File: config.mk
export PLATFORM = ihp-sg13g2
export DESIGN_NAME = ccu_snoop_port_arbiter
export DESIGN_NICKNAME = d
export VERILOG_FILES = /design/src/rtl/ccu_snoop_port_arbiter.sv
export SDC_FILE = /design/constraint.sdc
export NUM_CORES = 1
export LEC_CHECK = 0
export BUFFER_PORTS_ARGS = -buffer_cell sg13g2_buf_4
export CAP_MARGIN = 20
export CORE_MARGIN = 24
export CORE_UTILIZATION = 26
export CTS_CLUSTER_DIAMETER = 80
export DETAILED_ROUTE_END_ITERATION = 12
export PLACE_DENSITY = 0.84
export RECOVER_POWER = 25
export REMOVE_ABC_BUFFERS = 1
export SYNTH_ARGS = -nofsm -noshare
export SYNTH_HDL_FRONTEND = slang
export SYNTH_SLANG_ARGS = --single-unit
export TNS_END_PERCENT = 30
File: constraint.sdc
create_clock -name clk_i -period 1.12 [get_ports clk_i]
set_input_delay 0.056 -clock clk_i [delete_from_list [all_inputs] [get_ports clk_i]]
set_output_delay 0.056 -clock clk_i [all_outputs]
set_load 0.02 [all_outputs]
File: src/rtl/ccu_snoop_port_arbiter.sv
// Snoop port arbiter: shares the CCU's single AC/CR/CD snoop master port
// between NumReq snoop-initiating controllers. One requester is granted
// round-robin and keeps the port until its snoop transaction completes,
// so CR and CD beats always return to the controller that issued the AC.
module ccu_snoop_port_arbiter #(
    parameter int unsigned NumReq    = 2,
    parameter int unsigned AddrWidth = 64,
    parameter int unsigned DataWidth = 64,
    localparam int unsigned IdxW     = (NumReq > 1) ? $clog2(NumReq) : 1
) (
    input  logic                                clk_i,
    input  logic                                rst_ni,
    // requester-side AC
    input  logic [NumReq-1:0]                   s_ac_valid_i,
    output logic [NumReq-1:0]                   s_ac_ready_o,
    input  logic [NumReq-1:0][AddrWidth-1:0]    s_ac_addr_i,
    input  logic [NumReq-1:0][3:0]              s_ac_snoop_i,
    input  logic [NumReq-1:0][2:0]              s_ac_prot_i,
    // requester-side CR
    output logic [NumReq-1:0]                   s_cr_valid_o,
    input  logic [NumReq-1:0]                   s_cr_ready_i,
    output logic [4:0]                          s_cr_resp_o,
    // requester-side CD
    output logic [NumReq-1:0]                   s_cd_valid_o,
    input  logic [NumReq-1:0]                   s_cd_ready_i,
    output logic [DataWidth-1:0]                s_cd_data_o,
    output logic                                s_cd_last_o,
    // crossbar-side AC
    output logic                                m_ac_valid_o,
    input  logic                                m_ac_ready_i,
    output logic [AddrWidth-1:0]                m_ac_addr_o,
    output logic [3:0]                          m_ac_snoop_o,
    output logic [2:0]                          m_ac_prot_o,
    // crossbar-side CR
    input  logic                                m_cr_valid_i,
    output logic                                m_cr_ready_o,
    input  logic [4:0]                          m_cr_resp_i,
    // crossbar-side CD
    input  logic                                m_cd_valid_i,
    output logic                                m_cd_ready_o,
    input  logic [DataWidth-1:0]                m_cd_data_i,
    input  logic                                m_cd_last_i,
    // status
    output logic [IdxW-1:0]                     owner_o,
    output logic                                busy_o
);

    localparam int unsigned CandW = IdxW + 1;
    typedef logic [CandW-1:0] cand_t;

    typedef enum logic [1:0] {
        StIdle,
        StAc,
        StCr,
        StCd
    } state_e;

    state_e          state_q, state_d;
    logic [IdxW-1:0] owner_q, owner_d;
    logic [IdxW-1:0] prio_q,  prio_d;
    logic [IdxW-1:0] next_owner;

    logic            grant_vld;
    logic [IdxW-1:0] grant_idx;
    cand_t           cand;

    // State, owner and round-robin pointer registers
    always_ff @(posedge clk_i or negedge rst_ni) begin
        if (!rst_ni) begin
            state_q <= StIdle;
            owner_q <= '0;
            prio_q  <= '0;
        end else begin
            state_q <= state_d;
            owner_q <= owner_d;
            prio_q  <= prio_d;
        end
    end

    // Round-robin pick: first valid requester at or after prio_q, with
    // explicit wrap so NumReq need not be a power of two
    always_comb begin
        grant_vld = 1'b0;
        grant_idx = '0;
        cand      = '0;
        for (int unsigned i = 0; i < NumReq; i++) begin
            cand = {1'b0, prio_q} + cand_t'(i);
            if (cand >= cand_t'(NumReq)) begin
                cand = cand - cand_t'(NumReq);
            end
            if (!grant_vld && s_ac_valid_i[cand[IdxW-1:0]]) begin
                grant_vld = 1'b1;
                grant_idx = cand[IdxW-1:0];
            end
        end
    end

    assign next_owner = (owner_q == IdxW'(NumReq - 1)) ? '0 : owner_q + IdxW'(1);

    // Next-state logic and per-channel routing to/from the locked owner
    always_comb begin
        state_d      = state_q;
        owner_d      = owner_q;
        prio_d       = prio_q;
        s_ac_ready_o = '0;
        s_cr_valid_o = '0;
        s_cd_valid_o = '0;
        m_ac_valid_o = 1'b0;
        m_cr_ready_o = 1'b0;
        m_cd_ready_o = 1'b0;

        unique case (state_q)
            StIdle: begin
                if (grant_vld) begin
                    owner_d = grant_idx;
                    state_d = StAc;
                end
            end
            StAc: begin
                m_ac_valid_o          = s_ac_valid_i[owner_q];
                s_ac_ready_o[owner_q] = m_ac_ready_i;
                if (s_ac_valid_i[owner_q] && m_ac_ready_i) begin
                    state_d = StCr;
                end
            end
            StCr: begin
                s_cr_valid_o[owner_q] = m_cr_valid_i;
                m_cr_ready_o          = s_cr_ready_i[owner_q];
                if (m_cr_valid_i && s_cr_ready_i[owner_q]) begin
                    // DataTransfer forces the CD phase even with Error set;
                    // the owner decides whether to discard the beats
                    if (m_cr_resp_i[0]) begin
                        state_d = StCd;
                    end else begin
                        state_d = StIdle;
                        prio_d  = next_owner;
                    end
                end
            end
            StCd: begin
                s_cd_valid_o[owner_q] = m_cd_valid_i;
                m_cd_ready_o          = s_cd_ready_i[owner_q];
                if (m_cd_valid_i && s_cd_ready_i[owner_q] && m_cd_last_i) begin
                    state_d = StIdle;
                    prio_d  = next_owner;
                end
            end
            default: begin
                state_d = StIdle;
            end
        endcase
    end

    assign m_ac_addr_o  = s_ac_addr_i[owner_q];
    assign m_ac_snoop_o = s_ac_snoop_i[owner_q];
    assign m_ac_prot_o  = s_ac_prot_i[owner_q];
    assign s_cr_resp_o  = m_cr_resp_i;
    assign s_cd_data_o  = m_cd_data_i;
    assign s_cd_last_o  = m_cd_last_i;
    assign owner_o      = owner_q;
    assign busy_o       = (state_q != StIdle);

endmodule

## After elaboration in Yosys (flattened, before gate mapping)

Index checks and enable logic that the tools add are counted.

- Bits in registers: 4
- Bits in latches: 0
- Memory bits (writable): 0
- ROM bits: 0
- Input port bits: 223
- Output and inout port bits: 152
- Word-level logic and storage cells: 78
- Memories: 0

- Add/sub/neg operators: 4
- $mul: 0
- Div/mod/pow operators: 0
- Magnitude comparators: 6
- Equality and inequality tests: 8
- Shifts and indexed selects: 0
- Mux-type cells: 41
- Bitwise operators: 3
- Reduce and logical (&&, ||, !) cells: 13

Operator list:

| operator | count |
|---|---|
| 64-bit 2-to-1 mux | 2 |
| 1-bit 2-to-1 mux | 24 |
| 2-bit 2-to-1 mux | 8 |
| 2-bit != test, second input constant | 5 |
| 4-bit 2-to-1 mux | 2 |
| 2-bit case mux with 4 select lines | 1 |
| 4-bit AND reduction | 2 |
| 2-bit AND | 3 |
| 1-bit logical AND | 6 |
| 1-bit by 2-bit < comparator with 1-bit output, second input constant | 3 |
| 3-bit 2-to-1 mux | 2 |
| 2-bit == test, second input constant | 2 |
| 2-bit nonzero test | 2 |
| 1-bit by 1-bit adder with 2-bit output, second input constant | 1 |
| 2-bit by 1-bit == test with 1-bit output, second input constant | 1 |
| 1-bit by 2-bit >= comparator with 1-bit output, second input constant | 1 |
| 2-bit >= comparator, second input constant | 1 |
| 2-bit logical NOT | 1 |
| 1-bit case mux with 2 select lines | 1 |
| 2-bit AND reduction | 1 |
| 1-bit subtractor, second input constant | 2 |
| 1-bit adder, second input constant | 1 |
| 1-bit demux with 1-bit select | 1 |
| 1-bit >= comparator, second input constant | 1 |
| 1-bit logical NOT | 1 |

## Longest topological paths before layout

Gate-level depths: netlist of the first run.

- Depth after elaboration: 10
- Gate-level depth with buffers: 5
- Gate-level depth less buffers: 4

## Worst setup path after synthesis of the first run

OpenSTA, ideal clock, no wires.

- Path kind: register to register
- Start point: register owner_q, in the netlist owner_o
- End point: register prio_q
- Data arrival time: 0.839 ns
- Required time: 0.998 ns
- Slack: 0.160 ns
- Stages on the path, launching flop included: 6
- Period minus slack after synthesis: 0.960 ns
- Cell sequence: dfrbpq_1 buf_8 mux2_2 nand3_1 o21ai_1 mux2_1

- Longest elaborated chain between the ends: 6
- Elaborated cells between the ends (all ways): 16
- Classes of those cells: add/sub: 1; eq/ne: 2; mux: 9; reduce/logical: 4

Ends and longest elaborated chain:

| what | RTL line | source |
|---|---|---|
| start, declared | 59 | `logic [IdxW-1:0] owner_q, owner_d;` |
| start signal, assigned | 75 | `owner_q <= owner_d;` |
| 1-bit 2-to-1 mux (not written as such) (2 in a row) | 143 | `if (m_cd_valid_i && s_cd_ready_i[owner_q] && m_cd_last_i) begin` |
| 1-bit logical AND (2 in a row) | 143 |  |
| 2-bit != test (no source line) | -- |  |
| 4-bit AND reduction (no source line) | -- |  |
| end signal, assigned | 76 | `prio_q <= prio_d;` |
| end, declared | 60 | `logic [IdxW-1:0] prio_q, prio_d;` |

Several ways; a longest one is shown, not always the timed one. The select of a mux whose other input is x is not followed.
A chain may end at the register's enable or synchronous reset.

## Worst setup path after layout of the first run

- Start point: register owner_q, in the netlist owner_o
- End point: output port m_ac_addr_o[60]

- Longest elaborated chain between the ends: 2

Ends and longest elaborated chain:

| what | RTL line | source |
|---|---|---|
| 64-bit 2-to-1 mux (not written as such) (2 in a row) | 154 | `assign m_ac_addr_o = s_ac_addr_i[owner_q];` |
| end, declared | 31 | `output logic [AddrWidth-1:0] m_ac_addr_o,` |

No other way between the ends. The select of a mux whose other input is x is not followed.

==> metrics.txt, run 1 <==
outcome complete, no violations; # Taps 0; initial antenna violation count 0; TritonCTS clock tree built; top cell type's share of synthesized area ~54%; Die X-Extent roughly 150 um; H-Tree Depth 1; startpoint types register; Least-Margin Pin Slew between 0.2 and 0.25 ns; ratio of final minimum period to clock period 95.6%; Critical Path RT 1.06 ns; Synth Flop Type dfrbpq_1; design area about 5600 sq um; Initial DRC Count 123; Tot GR Track Use between 10 and 15%; pwr dens slightly above 700 nW/um^2; Final Hold Viols 0; Yosys top cell by area mux2_1; R2R Path End prio_q$_DFFE_PN0P_; Mapped Area 2480 sq um; clock sinks 4; share of cells above drive strength 1 ~67%; clk buf depth 2; Synth area leaders mux2_1 54%, buf_1 22%, dfrbpq_1 7.9%, buf_2 1.8%, nand3_1 1.8%; initial core utilization a little over a quarter; DR WL Metal4 1100 um; vias post-DR between 1500 and 2000; Slew Limit Fails 0; Syn Inst Count slightly below 200; Die Y 146 um; CP max-delay cell dfrbpq_2; Syn-to-layout area delta 124%; CTS Root Cell buf_4; synthesized flop and latch total 4; port bufs 238; post-route minimum period 1.07 ns; Rows 25; fin nets 599; reg2reg start owner_o$_DFFE_PN0P_; Routed Antenna Nets 0; Leakage Power slightly below 300 nW; DR WL Metal3 11200 um; r2r worst-path depth 4; setup slack after layout between 0.04 and 0.05 ns; WS Path Type register to output pin; Congestion Overflow GR 0; Post-DP HPWL roughly 22000 um; worst hold start s_ac_valid_i[1]; Ant. Diodes 0; start point of the critical path owner_o$_DFFE_PN0P_; flop-to-flop setup slack 0.22 ns; Cell variety after synth 17; Power, Total between 3 and 4 mW; Crit path top cell by count buf_2; cell-by-cell trace of the critical path buf_2, buf_2, mux2_1, buf_4; Post-CTS Setup Repair Bufs 0; Max Used Layer Metal5; largest net degree at the start of global routing 9; Worst Path Max Fanout 8; top post-synthesis cells by count 74 x buf_1, 74 x mux2_1; Place WS 0.116 ns; Slew HR about nine tenths; DRC viols 0; I/O pin cnt between 300 and 400; Worst path max stage delay roughly 0.22 ns; final RePlAce weighted congestion around 0.8; Final Setup Violations 0; max-cap violations 0; die area around 21000 sq um; max frequency between 0.9 and 1 GHz; worst ir drop on vdd slightly below 10000 uV; hold path cells 3; first-pass GRT wire length between 20000 and 30000 um; core area just over 9000 sq um; Metal2 wire length 10100 um; 1st-pass router iterations 4; Clk Latency, worst-skew pair ~0.15 ns; clock transition at the registers of the reported paths 0.03 ns; worst min path class primary input to register; final wirelength ~23000 um; Hold EP owner_o$_DFFE_PN0P_; RSZ-0062 raised after global routing no; CTS Buf Count 3; Worst EP arrival between 1 and 1.5 ns; crit path capture type output pin; DR WL/cell 61.6 um; syn_area_per_cell between 10 and 15 sq um; max-fanout violation count 0; clock skew about 0.00076 ns; number of global-route vias before repair between 2000 and 2500; Yosys warnings 1; Seq/Total Area, Yosys 7.91%; final core occ between 60% and 70%; placed instance area approximately 5500 sq um; Worst Hold Slack between 0.1 and 0.15 ns; Vias per Instance between 5 and 6
per-stage QoR:
step	setup TNS [ns]	instances
after floorplan	-55.37	116
after global placement	0	371
after detailed placement	0	371
after CTS	0	374
after global routing	0	374
final	0	374
how the worst max path moves through the flow:
stage	endpoint	slack (ns)	depth (start not counted)
after floorplan	prio_q$_DFFE_PN0P_	-1.06	4
after detailed placement	m_ac_addr_o[60]	0.12	4
after CTS	m_ac_addr_o[60]	0.007	4
final	m_ac_addr_o[60]	0.05	4
after global routing	m_ac_addr_o[62]	0.02	5
after global placement	m_ac_addr_o[37]	0.15	5
metal layers:
metal   up-vias  GRT usage (%)
Metal5        -           1.49
Metal2      870           30.1
Metal1      962              -
Metal4       10           1.80
Metal3       51           24.1
registers in the layout, summed over array words and instances (netlist names):
name,cells
owner_o,1
prio_q,1
state_q,2
cell families after synthesis:
family                 Yosys count  synth area share, %
AOI/OAI and AO/OA                5                 1.83
DFF                              4                 7.91
muxes                           75                 55.0
and+or+nand+nor                 29                 10.2
buffers and inverters           83                 25.1
placed cells by master (no fill, tap or decap), drive strengths merged:
master / instances
and2: 2
nand3: 5
buf: 258
mux2: 75
o21ai: 5
inv: 3
nor3: 3
nand2: 4
nor2: 5
nor2b: 4
nand4: 3
nand2b: 2
dfrbpq: 4
or2: 1
final cells by class:
type                       count  area (sq um)
fill                         505          3650
timing repair buffer         255          3640
multi-input combinational    109          1660
sequential                     4           198
clock buffer                   3          43.5
inverter                       3          16.3
worst max-delay path: cells and delay by family (launching register included):
kind                   cells  cell delay, ns
muxes                      1            0.21
buffers and inverters      3            0.43
DFF                        1            0.22
power breakdown:
part / internal (mW) / total (mW) / switching [mW]
combinational: 1.99 / 3.44 / 1.45
sequential: 0.296 / 0.346 / 0.0508
clock: 0.0971 / 0.136 / 0.0383
what timing repair did:
item / in CTS / in global routing
gates resized for setup: 3 / 1
endpoints found under the setup margin: 25 / 41
hold buffers: 0 / 0
Note: power is estimated with default switching activity, not from simulation.
==> run 2: changes to the inputs <==
Settings changed: BUFFER_PORTS_ARGS -buffer_cell sg13g2_buf_4 to -buffer_cell sg13g2_buf_2, SLEW_MARGIN set to 20.
==> metrics.txt, run 2 (synthesized netlist as in run 1, its figures left out) <==
DR WL/cell around 60 um; crit path capture type output pin; busiest grt layer Metal2; Worst EP arrival 1.00 ns; CTS Hold Bufs 0; ratio of final minimum period to clock period approximately 95%; post-route minimum period 1.06 ns; CTS Root Cell buf_4; port bufs 238; Reg with most FFs state_q; Die X-Extent 146 um; WS Path Type register to output pin; max-fanout violation count 0; clock transition at the registers of the reported paths 0.03 ns; max-cap violations 0; Power, Total roughly 3.4 mW; RSZ-0062 raised after global routing no; most frequent cells in the layout 245 x buf_2, 74 x mux2_1, 12 x buf_1; Ant. Diodes 0; Worst path max stage delay about 0.21 ns; most common cell after layout, fill and taps aside buf_2; Cell Count Post-Placement 375; Final Setup Violations 0; first-pass GRT wire length between 20000 and 30000 um; global routing Metal2 resource utilization ~28%; startpoint types register; max frequency about 0.94 GHz; largest net degree at the start of global routing 9; final std cells w/o fill around 380; cell-by-cell trace of the critical path buf_8, buf_2, buf_2, mux2_1, buf_2; Congestion Overflow GR 0; pwr dens about 800 nW/um^2; Die Y 146 um; grt Metal4 use approximately 2.8%; CTS Buf Count 3; CP max-delay cell dfrbpq_2; initial core utilization between 20% and 30%; Critical Path RT approximately 1.1 ns; share of cells above drive strength 1 between 60% and 70%; Slew HR between 90 and 100%; Worst Path Max Fanout 8; fin nets 603; Rows 25; H-Tree Depth 1; Place WS 0.124 ns; Crit path top cell by count buf_2; Least-Margin Pin Slew 0.166 ns; Initial DRC Count approximately 110; Largest register FFs 2; Clk Latency, worst-skew pair roughly 0.15 ns; initial antenna violation count 0; Leakage Power around 340 nW; vias post-DR 1999; Syn-to-layout area delta 72.5%; final RePlAce weighted congestion 0.769; worst ir drop on vdd about 6800 uV; outcome complete, no violations; Post-DP HPWL 21700 um; Routed Antenna Nets 0; clock skew about 0.00018 ns; die area ~21000 sq um; core area approximately 9200 sq um; Final Hold Viols 0; DRC viols 0; I/O pin cnt roughly 380; Vias per Instance ~5.3; clk buf depth 2; setup slack after layout approximately 0.061 ns; final wirelength 22500 um; Metal3 Resource Use GR a little over a fifth; worst min path class primary input to async pin; 1st-pass router iterations 4; Slew Limit Fails 0; TritonCTS clock tree built; clock sinks 4; number of global-route vias before repair between 2000 and 2500; # Taps 0; Tot GR Track Use a little over an eighth
-- run 2: cell types whose count changed in the layout (fill, tap and decap cells not counted), sizes merged --
cell  previous run  this run
buf            258       262
-- run 2: final cells by class --
class                      instances  area, sq um
inverter                           3         16.3
timing repair buffer             259         2360
fill                             592         4930
sequential                         4          198
multi-input combinational        109         1660
clock buffer                       3         43.5
-- run 2: final timing paths --
kind                                           from                      to  slack, ns  depth (start not counted)
worst min register to register   prio_q$_DFFE_PN0P_      prio_q$_DFFE_PN0P_       0.32                          1
max in group asynchronous                    rst_ni      prio_q$_DFFE_PN0P_       1.00                          1
worst max register to register  owner_o$_DFFE_PN0P_      prio_q$_DFFE_PN0P_       0.20                          4
worst min-delay path                         rst_ni  state_q[0]$_DFFE_PN0P_       0.10                          1
min in group clk_i                   m_cr_resp_i[4]          s_cr_resp_o[4]       0.11                          0
worst max-delay path            owner_o$_DFFE_PN0P_         m_ac_addr_o[17]       0.06                          5
-- run 2: per-stage QoR --
stage / area, sq um / hold slack [ns] / setup TNS (ns) / utilization (%)
CTS: 4270 / 0.103 / 0 / 46.4
detailed placement: 4220 / 0.112 / 0 / 45.9
floorplan: 1870 / 0.112 / -55.37 / -
global route: 4270 / 0.108 / 0 / 46.4
finish: 4270 / 0.105 / 0 / 46.4
global placement: 4220 / 0.112 / 0 / 45.9
-- run 2: critical path, delay by kind of cell (launching register included) --
kind | cells | cell delay (ns)
buffers and inverters | 4 | 0.44
DFF | 1 | 0.21
muxes | 1 | 0.19
-- run 2: repair_timing --
action / 4_1_cts / 5_1_grt
setup buffers: 0 / 0
setup endpoints to repair: 22 / 40
resized for setup: 3 / 1
-- run 2: metal layers --
metal,wire (um),up-vias
Metal1,-,971
Metal2,10000,958
Metal3,10400,54
Metal4,1120,16
Metal5,905,-
-- run 2: power breakdown --
| part | switching (mW) | internal (mW) | total (mW) |
|---|---|---|---|
| Combinational | 1.41 | 1.52 | 2.93 |
| Sequential | 0.0529 | 0.296 | 0.349 |
| Clock | 0.0425 | 0.0972 | 0.140 |
| Total | 1.51 | 1.91 | 3.42 |
==> run 3: changes to the inputs <==
Settings changed: PLACE_DENSITY 0.84 to 0.93, SKIP_CTS_REPAIR_TIMING set to 1.
==> metrics.txt, run 3 (synthesized netlist as in run 1, its figures left out) <==
clock transition at the registers of the reported paths ~0.030 ns; Filler cells ~560; CTS Buf Count 3; area occupied by registers slightly below 200 sq um; clock skew between 0.0002 and 0.00025 ns; RSZ-0062 raised after global routing no; Final Setup Violations 0; final wirelength between 20000 and 25000 um; Clk Latency, worst-skew pair around 0.15 ns; r2r worst-path depth 6; core area around 9200 sq um; DR WL Metal4 1090 um; # Taps 0; Reg with most FFs state_q; number of global-route vias before repair between 1500 and 2000; CTS Root Cell buf_4; final std cells w/o fill about 370; Least-Margin Pin Slew 0.235 ns; pwr dens 800 nW/um^2; most common cell after layout, fill and taps aside buf_2; max-cap violations 0; I/O pin cnt 375; DRC viols 0; Place WS about 0.14 ns; Rows 25; Final Hold Viols 0; WS Path Type register to output pin; Die Y around 150 um; initial core utilization roughly 27%; first-pass GRT wire length 26000 um; max-fanout violation count 0; clk buf depth 2; fin nets roughly 600; Initial DRC Count ~110; ratio of final minimum period to clock period between 90% and 100%; Worst Path Max Fanout 8; setup slack after layout around 0.045 ns; Post-DP HPWL a little over 20000 um; share of cells above drive strength 1 between 60% and 70%; crit path capture type output pin; Cell Count Post-Placement about 370; Worst path max stage delay approximately 0.22 ns; reg2reg start owner_o$_DFFE_PN0P_; startpoint types register; Slew Limit Fails 0; DR WL Metal3 around 11000 um; Die X-Extent ~150 um; final core occ roughly 46%; max frequency between 0.9 and 1 GHz; Crit path top cell by count buf_8; Congestion Overflow GR 0; Leakage Power about 350 nW; post-route minimum period between 1 and 1.5 ns; Metal2 wire length about 9000 um; largest net degree at the start of global routing 9; R2R Path End state_q[0]$_DFFE_PN0P_; cell family with most CP delay buffers and inverters; Slew HR roughly nine tenths; initial antenna violation count 0; H-Tree Depth 1; 1st-pass router iterations 4; area of the multi-input gates 1660 sq um; vias post-DR 2012; TritonCTS clock tree built; worst min path class primary input to async pin; Tot GR Track Use 12.9%; Worst EP arrival 1.02 ns; worst ir drop on vdd between 4000 and 5000 uV; flop-to-flop setup slack 0.19 ns; Ant. Diodes 0; clock sinks 4; port bufs approximately 240; Largest register FFs 2; outcome complete, no violations; Critical Path RT 1.06 ns; DR WL/cell ~58 um; most frequent cells in the layout 245 x buf_2, 74 x mux2_1, 8 x buf_1; worst path bufs/invs 4; CP max-delay cell dfrbpq_2; cell-by-cell trace of the critical path buf_8, buf_8, buf_1, mux2_1, buf_2; Routed Antenna Nets 0; Syn-to-layout area delta 71.3%; Vias per Instance 5.38; die area around 21000 sq um; final RePlAce weighted congestion around 0.76; Power, Total approximately 3.4 mW
[run 3: cell count changes in the layout (fill, tap and decap cells not counted), sizes merged]
cell  change
buf       -4
[run 3: layer usage]
layer   share of wire, %  up-vias  global-route usage (%)
Metal1                 -      961                       -
Metal2                43      966                    26.3
Metal3                50       67                    22.3
Metal4               5.1       18                    2.01
Metal5               2.7        -                    1.34
[run 3: area by class of cell]
class,instances,area share (%)
Sequential cell,4,4.66
Multi-Input combinational cell,109,39.1
Inverter,3,0.385
Clock buffer,3,1.03
Timing Repair Buffer,255,54.8
[run 3: power by group]
group / switching [mW] / total, mW / internal (mW)
combinational: 1.40 / 2.90 / 1.50
clock: 0.0391 / 0.136 / 0.0971
sequential: 0.0608 / 0.357 / 0.296
total: 1.50 / 3.40 / 1.89
[run 3: worst max path at each step]
stage          slack (ns)                 from  cells after the start                     end
2_1_floorplan       -1.06  owner_o$_DFFE_PN0P_                      4      prio_q$_DFFE_PN0P_
3_5_place_dp         0.14  owner_o$_DFFE_PN0P_                      6  state_q[0]$_DFFE_PN0P_
3_3_place_gp         0.18  owner_o$_DFFE_PN0P_                      6  state_q[0]$_DFFE_PN0P_
5_1_grt             0.001  owner_o$_DFFE_PN0P_                      5          m_ac_addr_o[5]
6_report             0.05  owner_o$_DFFE_PN0P_                      5         m_ac_addr_o[36]
4_1_cts             -0.03  owner_o$_DFFE_PN0P_                      5         m_ac_addr_o[48]
[run 3: worst reg2reg max path: stages, from the launching register on]
cell	delay, ns
dfrbpq_2	0.22
buf_8	0.10
buf_2	0.12
mux2_1	0.19
nand2b_1	0.06
nand2_1	0.06
nand3_1	0.04
[run 3: per-stage QoR]
step	hold slack, ns	TNS (ns)	instance area (sq um)
3_3_place_gp	0.112	0	4200
5_1_grt	0.0996	0	4250
2_1_floorplan	0.112	-55.37	1870
4_1_cts	0.101	-0.188	4240
6_report	0.105	0	4250
3_5_place_dp	0.112	0	4200
